$ cat config.mk
export PLATFORM = ihp-sg13g2
export DESIGN_NAME = mac_accum_requant
export DESIGN_NICKNAME = d
export VERILOG_FILES = /design/src/rtl/mac_accum_requant.sv
export SDC_FILE = /design/constraint.sdc
export NUM_CORES = 1
export LEC_CHECK = 0
export BUFFER_PORTS_ARGS = -buffer_cell sg13g2_buf_4
export CAP_MARGIN = 10
export CORE_ASPECT_RATIO = 1.75
export CORE_UTILIZATION = 45
export CTS_BUF_LIST = sg13g2_buf_16
export DETAILED_ROUTE_END_ITERATION = 10
export GPL_ROUTABILITY_DRIVEN = 0
export SYNTH_ARGS = -nofsm -noshare
export SYNTH_HDL_FRONTEND = slang
export SYNTH_SLANG_ARGS = --single-unit
$ cat constraint.sdc
create_clock -name clk -period 7.35 [get_ports clk]
set_clock_uncertainty 0.15 [all_clocks]
set_input_delay 0 -clock clk [delete_from_list [all_inputs] [get_ports clk]]
set_output_delay 0 -clock clk [all_outputs]
set_load 0.01 [all_outputs]
$ cat src/rtl/mac_accum_requant.sv
// Streaming signed MAC with saturating accumulator, bias add and rounding
// requantization shift; one 32-bit result per in_last-terminated vector.
module mac_accum_requant #(
  parameter int IN_W    = 16,
  parameter int ACC_W   = 32,
  parameter int SHIFT_W = 5
) (
  input  logic                      clk,
  input  logic                      rst_n,
  input  logic                      in_valid,
  output logic                      in_ready,
  input  logic signed [IN_W-1:0]    in_act,
  input  logic signed [IN_W-1:0]    in_wgt,
  input  logic                      in_last,
  input  logic signed [ACC_W-1:0]   bias,
  input  logic        [SHIFT_W-1:0] shift,
  output logic                      out_valid,
  input  logic                      out_ready,
  output logic signed [ACC_W-1:0]   out_acc
);

  localparam int T_W = ACC_W + 2;
  localparam logic signed [ACC_W-1:0] ACC_MAX = {1'b0, {(ACC_W-1){1'b1}}};
  localparam logic signed [ACC_W-1:0] ACC_MIN = {1'b1, {(ACC_W-1){1'b0}}};

  typedef enum logic [1:0] {ACC, DRAIN, OUT} state_t;

  state_t                    state, state_nx;
  logic                      started;
  logic [1:0]                drain_cnt;
  logic                      in_fire, last_fire, out_fire;

  logic signed [2*IN_W-1:0]  prod_full;
  logic signed [ACC_W-1:0]   prod;
  logic                      prod_vld;
  logic signed [ACC_W-1:0]   acc;
  logic signed [ACC_W:0]     sum;
  logic signed [ACC_W-1:0]   sum_sat;

  logic signed [ACC_W-1:0]   bias_q;
  logic        [SHIFT_W-1:0] shift_q;
  logic signed [T_W-1:0]     rnd;
  logic signed [T_W-1:0]     t;
  logic signed [T_W-1:0]     sh;
  logic signed [ACC_W-1:0]   req;

  assign in_fire   = in_valid && in_ready;
  assign last_fire = in_fire && in_last;
  assign out_fire  = out_valid && out_ready;

  // State register
  always_ff @(posedge clk or negedge rst_n) begin
    if (!rst_n) state <= ACC;
    else        state <= state_nx;
  end

  // Next-state logic
  always_comb begin
    state_nx = state;
    unique case (state)
      ACC:     if (last_fire) state_nx = DRAIN;
      DRAIN:   if (drain_cnt == 2'd2) state_nx = OUT;
      OUT:     if (out_fire) state_nx = ACC;
      default: state_nx = ACC;
    endcase
  end

  // Output logic; in_ready stays low until the first edge after reset release
  always_comb begin
    in_ready  = 1'b0;
    out_valid = 1'b0;
    unique case (state)
      ACC:     in_ready  = started;
      DRAIN:   ;
      OUT:     out_valid = 1'b1;
      default: ;
    endcase
  end

  always_ff @(posedge clk or negedge rst_n) begin
    if (!rst_n) begin
      started   <= 1'b0;
      drain_cnt <= '0;
    end else begin
      started   <= 1'b1;
      drain_cnt <= (state == DRAIN) ? drain_cnt + 2'd1 : '0;
    end
  end

  // Stage 1: full-width product register
  assign prod_full = in_act * in_wgt;

  always_ff @(posedge clk or negedge rst_n) begin
    if (!rst_n) begin
      prod     <= '0;
      prod_vld <= 1'b0;
    end else begin
      prod_vld <= in_fire;
      if (in_fire) prod <= ACC_W'(prod_full);
    end
  end

  // Stage 2: one extra bit of headroom, then clamp on sign disagreement
  always_comb begin
    sum     = {acc[ACC_W-1], acc} + {prod[ACC_W-1], prod};
    sum_sat = sum[ACC_W-1:0];
    if (sum[ACC_W] != sum[ACC_W-1])
      sum_sat = sum[ACC_W] ? ACC_MIN : ACC_MAX;
  end

  always_ff @(posedge clk or negedge rst_n) begin
    if (!rst_n)        acc <= '0;
    else if (out_fire) acc <= '0;
    else if (prod_vld) acc <= sum_sat;
  end

  always_ff @(posedge clk or negedge rst_n) begin
    if (!rst_n) begin
      bias_q  <= '0;
      shift_q <= '0;
    end else if (last_fire) begin
      bias_q  <= bias;
      shift_q <= shift;
    end
  end

  // Requantization: round half up, arithmetic shift, clamp back to ACC_W
  always_comb begin
    rnd = '0;
    if (shift_q != '0) rnd = T_W'(1) << (shift_q - SHIFT_W'(1));
    t   = {{2{acc[ACC_W-1]}}, acc} + {{2{bias_q[ACC_W-1]}}, bias_q} + rnd;
    sh  = t >>> shift_q;
    req = sh[ACC_W-1:0];
    if (!((&sh[T_W-1:ACC_W-1]) || !(|sh[T_W-1:ACC_W-1])))
      req = sh[T_W-1] ? ACC_MIN : ACC_MAX;
  end

  always_ff @(posedge clk or negedge rst_n) begin
    if (!rst_n)                                   out_acc <= '0;
    else if (state == DRAIN && state_nx == OUT)   out_acc <= req;
  end

endmodule

==> out/qor.csv, run 1 <==
stage;metric;value;unit
global_route;gr-total-overflow;0;
route;drc;0;
logic_synthesis;syn_nets;4259;
route;vias;26872;
critical_path;worstSetupEndpointType;flip-flop;
logic_synthesis;synth_cells;4185;
min_path;hold_class;in -> reg;
logic_synthesis;syn_area;0.0473;mm²
global_route;grt_usage;9.93;%
global_route;antenna_found_initial;0;
logic_synthesis;synth_top_area_share;15.6;%
placement;port_buffers;107;
logic_synthesis;synth_warnings;1;
logic_synthesis;synth-compound-area-share;19.9;%
power;p_clk_share;12.5;%
clock_network;clockBufferDepth;3;
logic_synthesis;synthTopCellsByArea;xnor2_1, dfrbpq_1, nand2_1;
route;wire_per_inst;23.8;µm
sta;drv_fanout;1;
floorplan;core;0.105;mm²
sta;final.min_clock_period;5560;ps
logic_synthesis;synth_simple_gate_area_share;30.4;%
sta;slew-limit-headroom;79.6;%
critical_path;path_class;reg -> reg;
sta;worst_pin_slew;512;ps
sta;final.setup.tns;0;ps
floorplan;initial_core_util;45.2;%
sta;clock.fmax;180;MHz
placement;pre_cts_slack;1790;ps
logic_synthesis;synthDistinctLibCells;38;
clock_network;clockRootBuffer;buf_16;
power;p_leak;3640;nW
floorplan;ios;108;
power;swShare;46.2;%
floorplan;placementRows;113;
sta;rsz0062_at_grt;no;
logic_synthesis;yosysSeqAreaShare;14.4;%
sta;drv_slew;0;
clock_network;holdBufCountCts;41;
clock_network;cts_made_buffers;49;
route;firstDrtPassIters;5;
status;violations;max-fanout violations;
status;status;complete, but fails checks;
sta;finalHoldViolCount;0;
sta;setup_viol;0;
layout;nFillCells;6678;
critical_path;arrival;5560;ps
logic_synthesis;yosysTopAreaCell;xnor2_1;
layout;num-nets-final;4264;
logic_synthesis;syn_avg_cell_area;11.3;µm²
floorplan;die_area;0.130;mm²
floorplan;die-height;464;µm
logic_synthesis;dominantRegCellSynth;dfrbpq_1;
clock_network;cts.sinks;139;
floorplan;die_w;280;µm
floorplan;n_tap_cell;0;
route;antenna_left;0;
critical_path;required;7350;ps
power;p_switching;4.85;mW
route;routedLengthmetal2;57400;µm
logic_synthesis;synthTopCellsByCount;nand2_1, xnor2_1, o21ai_1, nor2_1, buf_1;
power;power_frac_seq;16.9;%
power;powerDensity;212;mW/mm²
route;routed_via_density;6.40;
run;cap_violations;0;
clock_network;clk_latency;300;ps
clock_network;htree_levels;5;
power;combPwrFrac;70.6;%
logic_synthesis;synth_mux_area_share;3.70;%
route;drt_iter0_drc;1872;
sta;post-route-period-util;75.6;%
layout;diodes;0;
logic_synthesis;synth_comb_area_leader;simple AND/OR/NAND/NOR gates;
clock_network;cts_tree;built;
critical_path;cp-start-kind;flip-flop;
critical_path;worstPathMaxFanout;8;
global_route;grt_pass1_vias;24311;
logic_synthesis;synth_xor_xnor_area_share;21.1;%
route;wl_metal3;34400;µm
layout;fin_util;47.4;%
layout;syn2layout_area_growth;4.71;%
layout;drive_gt1_share;4.36;%
route;wl_metal4;8240;µm
logic_synthesis;synth.most_common_cell;nand2_1;
logic_synthesis;synth-seq-cells;139;
power;p_int;5.65;mW
clock_network;cts.reportedPaths.clkPinSlew;20;ps
sta;finalWorstSetupSlack;1790;ps
global_route;grt_max_degree;17;
clock_network;cts_resized;0;
global_route;grt_pass1_wl;157000;µm
placement;dp_hpwl;85200;µm
power;peakVddDrop;7.18;mV
route;drt-total-wl;100000;µm
clock_network;cts_setup_buffers;0;
[cells in the final DEF, fill, tap and decap left out, types with 113 or more instances in the layout]
cell type and count:
nand2_1 602, xnor2_1 507, o21ai_1 440, nor2_1 383
buf_1 265, a21oi_1 261, xor2_1 181, inv_1 146
dfrbpq_1 139, and2_1 119, nand3_1 113
[per-layer routing]
| metal | up-vias | global-route usage (%) | share of wire [%] |
|---|---|---|---|
| Metal5 | - | 0 | 0.026 |
| Metal4 | 8 | 0.920 | 8.2 |
| Metal3 | 966 | 12.4 | 34 |
| Metal2 | 11976 | 27.9 | 57 |
| Metal1 | 13922 | - | - |
[power groups by stage]
| stage | clock (mW) | sequential (mW) | combinational [mW] |
|---|---|---|---|
| after floorplan | 0 | 1.58 | 6.37 |
| after global placement | 0 | 1.77 | 7.28 |
| after detailed placement | 0 | 1.78 | 7.34 |
| after CTS | 1.32 | 1.78 | 7.37 |
| after global routing | 1.37 | 1.81 | 8.21 |
| final | 1.31 | 1.77 | 7.42 |
[path summary, 6_finish.rpt]
kind,from,endpoint,slack (ps),cells after the start
max in group asynchronous,rst_n,bias_q[28]$_DFFE_PN0P_,5740,7
min in group asynchronous,rst_n,bias_q[12]$_DFFE_PN0P_,160,2
setup reg to reg,acc[0]$_DFFE_PN0P_,out_acc[1]$_DFFE_PN0P_,1790,27
setup / recovery,acc[0]$_DFFE_PN0P_,out_acc[1]$_DFFE_PN0P_,1790,27
hold reg to reg,drain_cnt[0]$_DFF_PN0_,drain_cnt[0]$_DFF_PN0_,120,1
hold / removal,in_last,bias_q[5]$_DFFE_PN0P_,10,3
[cells by family after synthesis]
| group | count (synthesis) |
|---|---|
| AO/OA/AOI/OAI | 943 |
| buffers and inverters | 596 |
| flip-flops | 139 |
| XOR/XNOR | 688 |
| other | 1 |
| AND/OR/NAND/NOR | 1727 |
| multiplexers | 91 |
[through the flow]
| stage | cell area, µm² | cells | power, mW | hold slack [ps] |
|---|---|---|---|---|
| 4_1_cts | 49500 | 4199 | 10.5 | 0.583 |
| 3_5_place_dp | 46600 | 4098 | 9.12 | 20.0 |
| 6_report | 49500 | 4199 | 10.5 | 12.5 |
| 3_3_place_gp | 46600 | 4098 | 9.06 | 11.5 |
| 5_1_grt | 49500 | 4199 | 11.4 | 27.6 |
| 2_1_floorplan | 47300 | 4185 | 7.95 | -68.9 |
[critical path, stage by stage, from the launching register on]
cell and delay, ps:
dfrbpq_1 260, nand3_1 150, a221oi_1 230, o21ai_1 90, a21o_1 150, a221oi_1 290
o21ai_1 160, a21oi_2 140, a21oi_2 100, or4_1 220, a221oi_1 260, or3_1 250
a21oi_1 110, a221oi_1 290, nor2_1 110, nor4_1 160, o21ai_1 140, a21o_1 170
a22oi_1 260, a21o_2 240, nand3_1 180, nor3_1 420, nor2_1 100, a22oi_1 100
o21ai_1 230, mux4_1 260, nand2b_1 90, a22oi_1 80
[final cells by class]
class	count	area, µm²	share of cell area, %
multi-input combinational	3449	35500	71.7
sequential	139	6810	13.7
timing repair buffer	414	4150	8.39
clock buffer	49	2220	4.49
inverter	136	742	1.50
clock inverter	11	59.9	0.121
tie	1	7.26	0.0147
[state kept, by name, indices dropped and copies added, names as in the netlist]
register	cells
shift_q	5
bias_q	32
prod	32
acc	32
state	2
out_acc	32
prod_vld	1
drain_cnt	2
started	1
(Power assumes the default switching activity.)
==> inputs of run 2 (changes only) <==
Clock period 7.35 ns to 5.55 ns, I/O delays scaled along.
==> out/qor.csv, run 2 (synthesis gave the netlist of run 1 again) <==
stage;metric;value;unit;change
floorplan;placementRows;113;;unchanged
route;drt-total-wl;102000;µm;was 100000 µm
layout;drive_gt1_share;4.71;%;was 4.36%
clock_network;cts_made_buffers;49;;unchanged
critical_path;arrival;5110;ps;was 5560 ps
route;drt_iter0_drc;2038;;was 1872
sta;clock.fmax;196;MHz;was 180 MHz
min_path;holdCritStartpoint;out_ready;;was in_last
critical_path;cp-start-kind;flip-flop;;unchanged
critical_path;path_class;reg -> reg;;unchanged
global_route;grt_max_degree;17;;unchanged
route;vias;27186;;was 26872
run;cap_violations;0;;unchanged
route;wl_metal3;34800;µm;was 34400 µm
critical_path;required;5570;ps;was 7350 ps
route;antenna_left;0;;unchanged
layout;final_cell_mix;nand2_1, xnor2_1, o21ai_1;;unchanged
clock_network;htree_levels;5;;unchanged
route;firstDrtPassIters;5;;unchanged
global_route;grt_usage;10.1;%;was 9.93%
power;peakVddDrop;6.04;mV;was 7.18 mV
sta;final.min_clock_period;5090;ps;was 5560 ps
floorplan;die-height;464;µm;unchanged
sta;drv_fanout;1;;unchanged
floorplan;n_tap_cell;0;;unchanged
global_route;antenna_found_initial;1;;was 0
clock_network;clockBufferDepth;3;;unchanged
power;power;14.0;mW;was 10.5 mW
sta;worst_pin_slew;463;ps;was 512 ps
critical_path;path_buf_inv;3;;was 0
critical_path;critPathTopFamily;compound AO/OA/AOI/OAI gates;;unchanged
sta;rsz0062_at_grt;yes;;was no
critical_path;cpMaxStageDelayCell;dfrbpq_1;;was nor3_1
route;routed_via_density;6.37;;was 6.40
critical_path;r2r_start;acc[0]$_DFFE_PN0P_;;unchanged
floorplan;initial_core_util;45.2;%;unchanged
route;wire_per_inst;23.9;µm;was 23.8 µm
clock_network;cts.reportedPaths.clkPinSlew;20;ps;about the same
route;routedLengthmetal2;57900;µm;was 57400 µm
status;status;complete, but fails checks;;unchanged
global_route;gr-total-overflow;0;;unchanged
clock_network;cts.sinks;139;;unchanged
layout;syn2layout_area_growth;5.86;%;was 4.71%
global_route;grt_pass1_wl;159000;µm;was 157000 µm
placement;port_buffers;107;;unchanged
sta;slew-limit-headroom;81.5;%;was 79.6%
global_route;grt_pass1_vias;24639;;was 24311
sta;setup_viol;0;;unchanged
power;powerDensity;280;mW/mm²;was 212 mW/mm²
min_path;hold_class;in -> reg;;unchanged
layout;diodes;0;;unchanged
critical_path;worstSetupEndpointType;flip-flop;;unchanged
layout;final_common_cell;nand2_1;;unchanged
sta;finalHoldViolCount;0;;unchanged
sta;drv_slew;0;;unchanged
placement;dp_hpwl;86800;µm;was 85200 µm
route;wl_metal4;9120;µm;was 8240 µm
route;drc;0;;unchanged
clock_network;clockRootBuffer;buf_16;;unchanged
floorplan;die_w;280;µm;unchanged
layout;stdcell_count;4266;;was 4199
critical_path;crit_start;acc[0]$_DFFE_PN0P_;;unchanged
critical_path;worstPathMaxFanout;8;;unchanged
floorplan;core;0.105;mm²;unchanged
floorplan;ios;108;;unchanged
status;violations;max-fanout violations;;unchanged
placement;dp_cells;4146;;was 4098
critical_path;crit_top_cell;o21ai_1;;
critical_path;cpPeakStageDelay;270;ps;was 420 ps
sta;post-route-period-util;91.7;%;was 75.6%
clock_network;cts_tree;built;;unchanged
clock_network;clk_latency;300;ps;about the same
power;p_leak;3610;nW;was 3640 nW
layout;num-nets-final;4331;;was 4264
floorplan;die_area;0.130;mm²;unchanged
## run 2: routing by layer
metal   up-vias  track usage (%)  share of wire, %
Metal4        9            0.914               9.0
Metal2    12148             28.4                57
Metal3      982             12.5                34
Metal5        -                0             0.042
Metal1    14047                -                 -
## run 2: final timing paths
path | to | slack (ps) | cells after the start
setup reg to reg | out_acc[3]$_DFFE_PN0P_ | 460 | 31
setup / recovery | out_acc[3]$_DFFE_PN0P_ | 460 | 31
min in group asynchronous | prod[10]$_DFFE_PN0P_ | 160 | 2
hold reg to reg | drain_cnt[0]$_DFF_PN0_ | 120 | 1
hold / removal | state[1]$_DFF_PN0_ | 80 | 3
max in group asynchronous | bias_q[25]$_DFFE_PN0P_ | 3990 | 7
## run 2: report_power, final
group          switching, mW  internal (mW)
registers              0.342           2.00
clock network          0.459           1.28
logic                   5.67           4.26
total                   6.47           7.55
## run 2: cell type report
cell class	count	area (µm²)
clock buffer	49	2220
clock inverter	11	59.9
fill	6663	54500
inverter	136	742
multi-input combinational	3449	35600
sequential	139	6810
tie	1	7.26
timing repair buffer	481	4680
## run 2: what timing repair did
| action | CTS | global route |
|---|---|---|
| setup buffers | 0 | 19 |
| gates resized for setup | 0 | 4 |
| hold buffers | 40 | 1 |
| setup endpoints to repair | 0 | 57 |
| endpoints found under the hold margin | 65 | 1 |
## run 2: metrics by stage
step                      hold slack [ps]  setup WS (ps)  area, µm²  util (%)  setup TNS, ps
after floorplan                     -68.9           1070      47300         -              0
after global placement               14.4            323      47000      44.9              0
after detailed placement             17.0            276      47000      44.9              0
after CTS                            15.1            267      49900      47.7              0
after global routing                 36.3          -31.0      50100      47.9          -63.0
final                                84.9            459      50100      47.9              0
## run 2: worst register-to-register path: cells and delay by family, from the launching register on
family,cells,stage delay (ps)
compound gates,20,3060
xor+xnor,1,250
flops,1,270
buf+inv,3,360
simple gates,7,850
==> inputs of run 3 (changes only) <==
Settings changed: CORE_UTILIZATION 45 to 66, PLACE_DENSITY set to 0.85.
==> out/qor.csv, run 3 (synthesis gave the netlist of run 1 again) <==
stage;metric;value;unit;change
clock_network;htree_levels;5;;unchanged
route;antenna_left;0;;unchanged
layout;num-nets-final;4302;;was 4331
floorplan;die-height;389;µm;was 464 µm
clock_network;clockBufferDepth;3;;unchanged
floorplan;die_w;237;µm;was 280 µm
floorplan;core;0.0710;mm²;was 0.105 mm²
sta;drv_slew;0;;unchanged
clock_network;clk_latency;290;ps;was 300 ps
layout;drive_gt1_share;4.51;%;was 4.71%
power;p_int;7.52;mW;was 7.55 mW
power;powerDensity;282;mW/mm²;was 280 mW/mm²
sta;finalHoldViolCount;0;;unchanged
global_route;grt_pass1_wl;157000;µm;was 159000 µm
route;drc;0;;unchanged
floorplan;die_area;0.0924;mm²;was 0.130 mm²
sta;final.setup.tns;0;ps;unchanged
sta;post-route-period-util;93.4;%;was 91.7%
critical_path;arrival;5200;ps;was 5110 ps
clock_network;cts_made_buffers;49;;unchanged
global_route;globalRoutemetal2Util;39.0;%;was 28.4%
critical_path;cp-start-kind;flip-flop;;unchanged
route;drt_iter0_drc;2515;;was 2038
critical_path;cpMaxStageDelayCell;a221oi_1;;was dfrbpq_1
global_route;grt_usage;13.8;%;was 10.1%
layout;nFillCells;3682;;was 6663
power;power_frac_seq;16.9;%;was 16.7%
floorplan;initial_core_util;66.6;%;was 45.2%
route;vias;27782;;was 27186
clock_network;cts.sinks;139;;unchanged
layout;final_cell_mix;nand2_1, xnor2_1, o21ai_1;;unchanged
critical_path;path_class;reg -> reg;;unchanged
critical_path;worstSetupEndpointType;flip-flop;;unchanged
power;combPwrFrac;70.8;%;about the same
critical_path;cpPeakStageDelay;310;ps;was 270 ps
global_route;gr-total-overflow;0;;unchanged
clock_network;clockRootBuffer;buf_16;;unchanged
sta;final.min_clock_period;5190;ps;was 5090 ps
placement;port_buffers;107;;unchanged
critical_path;worstPathMaxFanout;8;;unchanged
power;p_switching;6.54;mW;was 6.47 mW
layout;final_common_cell;nand2_1;;unchanged
min_path;hold_class;in -> reg;;unchanged
global_route;grt_max_degree;17;;unchanged
power;peakVddDrop;15.2;mV;was 6.04 mV
placement;dp_hpwl;82700;µm;was 86800 µm
layout;seq_area;0.00681;mm²;unchanged
floorplan;placementRows;93;;was 113
power;p_clk_share;12.3;%;was 12.4%
status;violations;max-fanout violations;;unchanged
floorplan;n_tap_cell;0;;unchanged
global_route;grt_pass1_vias;24517;;was 24639
global_route;grt_use_metal4;3.13;%;was 0.914%
power;p_leak;1600;nW;was 3610 nW
critical_path;required;5560;ps;was 5570 ps
global_route;antenna_found_initial;0;;was 1
clock_network;cts.reportedPaths.clkPinSlew;20;ps;about the same
clock_network;cts_tree;built;;unchanged
route;drt-total-wl;100000;µm;was 102000 µm
power;swShare;46.5;%;was 46.1%
layout;syn2layout_area_growth;5.42;%;was 5.86%
sta;clock.fmax;193;MHz;was 196 MHz
sta;slew-limit-headroom;80.9;%;was 81.5%
route;wire_per_inst;23.7;µm;was 23.9 µm
power;power;14.1;mW;was 14.0 mW
sta;setup_viol;0;;unchanged
sta;hold_slack;98.6;ps;was 84.9 ps
route;routed_via_density;6.56;;was 6.37
status;status;complete, but fails checks;;unchanged
global_route;busiest_layer;Metal2;;unchanged
layout;multi_input_area;0.0355;mm²;was 0.0356 mm²
layout;diodes;0;;unchanged
floorplan;ios;108;;unchanged
global_route;groute.layer.metal3.usage;15.5;%;was 12.5%
critical_path;crit_top_cell;o21ai_1;;unchanged
route;firstDrtPassIters;5;;unchanged
run;cap_violations;0;;unchanged
sta;rsz0062_at_grt;yes;;unchanged
sta;worst_pin_slew;480;ps;was 463 ps
sta;drv_fanout;1;;unchanged
==> run 3: changes by cell type in the layout (fill, tap and decap cells not counted), sizes merged <==
cell         delta
dlygate4sd3     +4
buf            -33
==> run 3: critical path: cells and delay by family, from the launching register on <==
| kind | cells | cell delay [ps] |
|---|---|---|
| DFF | 1 | 270 |
| buffers and inverters | 1 | 150 |
| xor gates and xnor gates | 2 | 310 |
| AOI/OAI and AO/OA | 20 | 3230 |
| and+or+nand+nor | 7 | 960 |
==> run 3: metal layers <==
layer,routed length (µm),up-vias
Metal4,15300,6
Metal5,4,-
Metal3,31800,1692
Metal2,53200,12101
Metal1,-,13983
==> run 3: layout make-up <==
type                    instances  share of cell area [%]
clock buffers                  49                    4.46
clock inverters                11                   0.120
inverters                     136                    1.49
multi-input cells            3449                    71.3
flip-flops and latches        139                    13.7
tie cells                       1                  0.0146
repair buffers                452                    8.98
==> run 3: power by group through the flow <==
| stage | clock, mW | sequential [mW] | combinational [mW] |
|---|---|---|---|
| 2_1_floorplan | 0 | 2.10 | 8.43 |
| 3_3_place_gp | 0 | 2.35 | 9.51 |
| 3_5_place_dp | 0 | 2.36 | 9.70 |
| 4_1_cts | 1.74 | 2.37 | 9.80 |
| 5_1_grt | 1.79 | 2.42 | 10.9 |
| 6_report | 1.74 | 2.37 | 9.95 |
==> run 3: what timing repair did <==
action	CTS	global route
setup buffers	0	8
hold buffers	45	0
endpoints found under the setup margin	0	33
endpoints found under the hold margin	66	0
gates resized for setup	0	1
==> run 3: through the flow <==
step                      std cells  util, %  setup slack, ps  instance area, µm²
final                          4237     70.2              365               49900
after global placement         4124     65.9              546               46800
after floorplan                4185        -             1070               47300
after global routing           4237     70.2            -78.0               49900
after CTS                      4229     70.1              337               49800
after detailed placement       4124     65.9              409               46800
==> run 3: worst paths after layout <==
path / endpoint / depth (start not counted) / slack, ps / from
min in group asynchronous: out_acc[15]$_DFFE_PN0P_ / 2 / 130 / rst_n
max: out_acc[25]$_DFFE_PN0P_ / 30 / 360 / acc[0]$_DFFE_PN0P_
min: state[1]$_DFF_PN0_ / 3 / 100 / out_ready
min reg2reg: drain_cnt[0]$_DFF_PN0_ / 1 / 120 / drain_cnt[0]$_DFF_PN0_
max reg2reg: out_acc[25]$_DFFE_PN0P_ / 30 / 360 / acc[0]$_DFFE_PN0P_
max in group asynchronous: prod[19]$_DFFE_PN0P_ / 7 / 3740 / rst_n
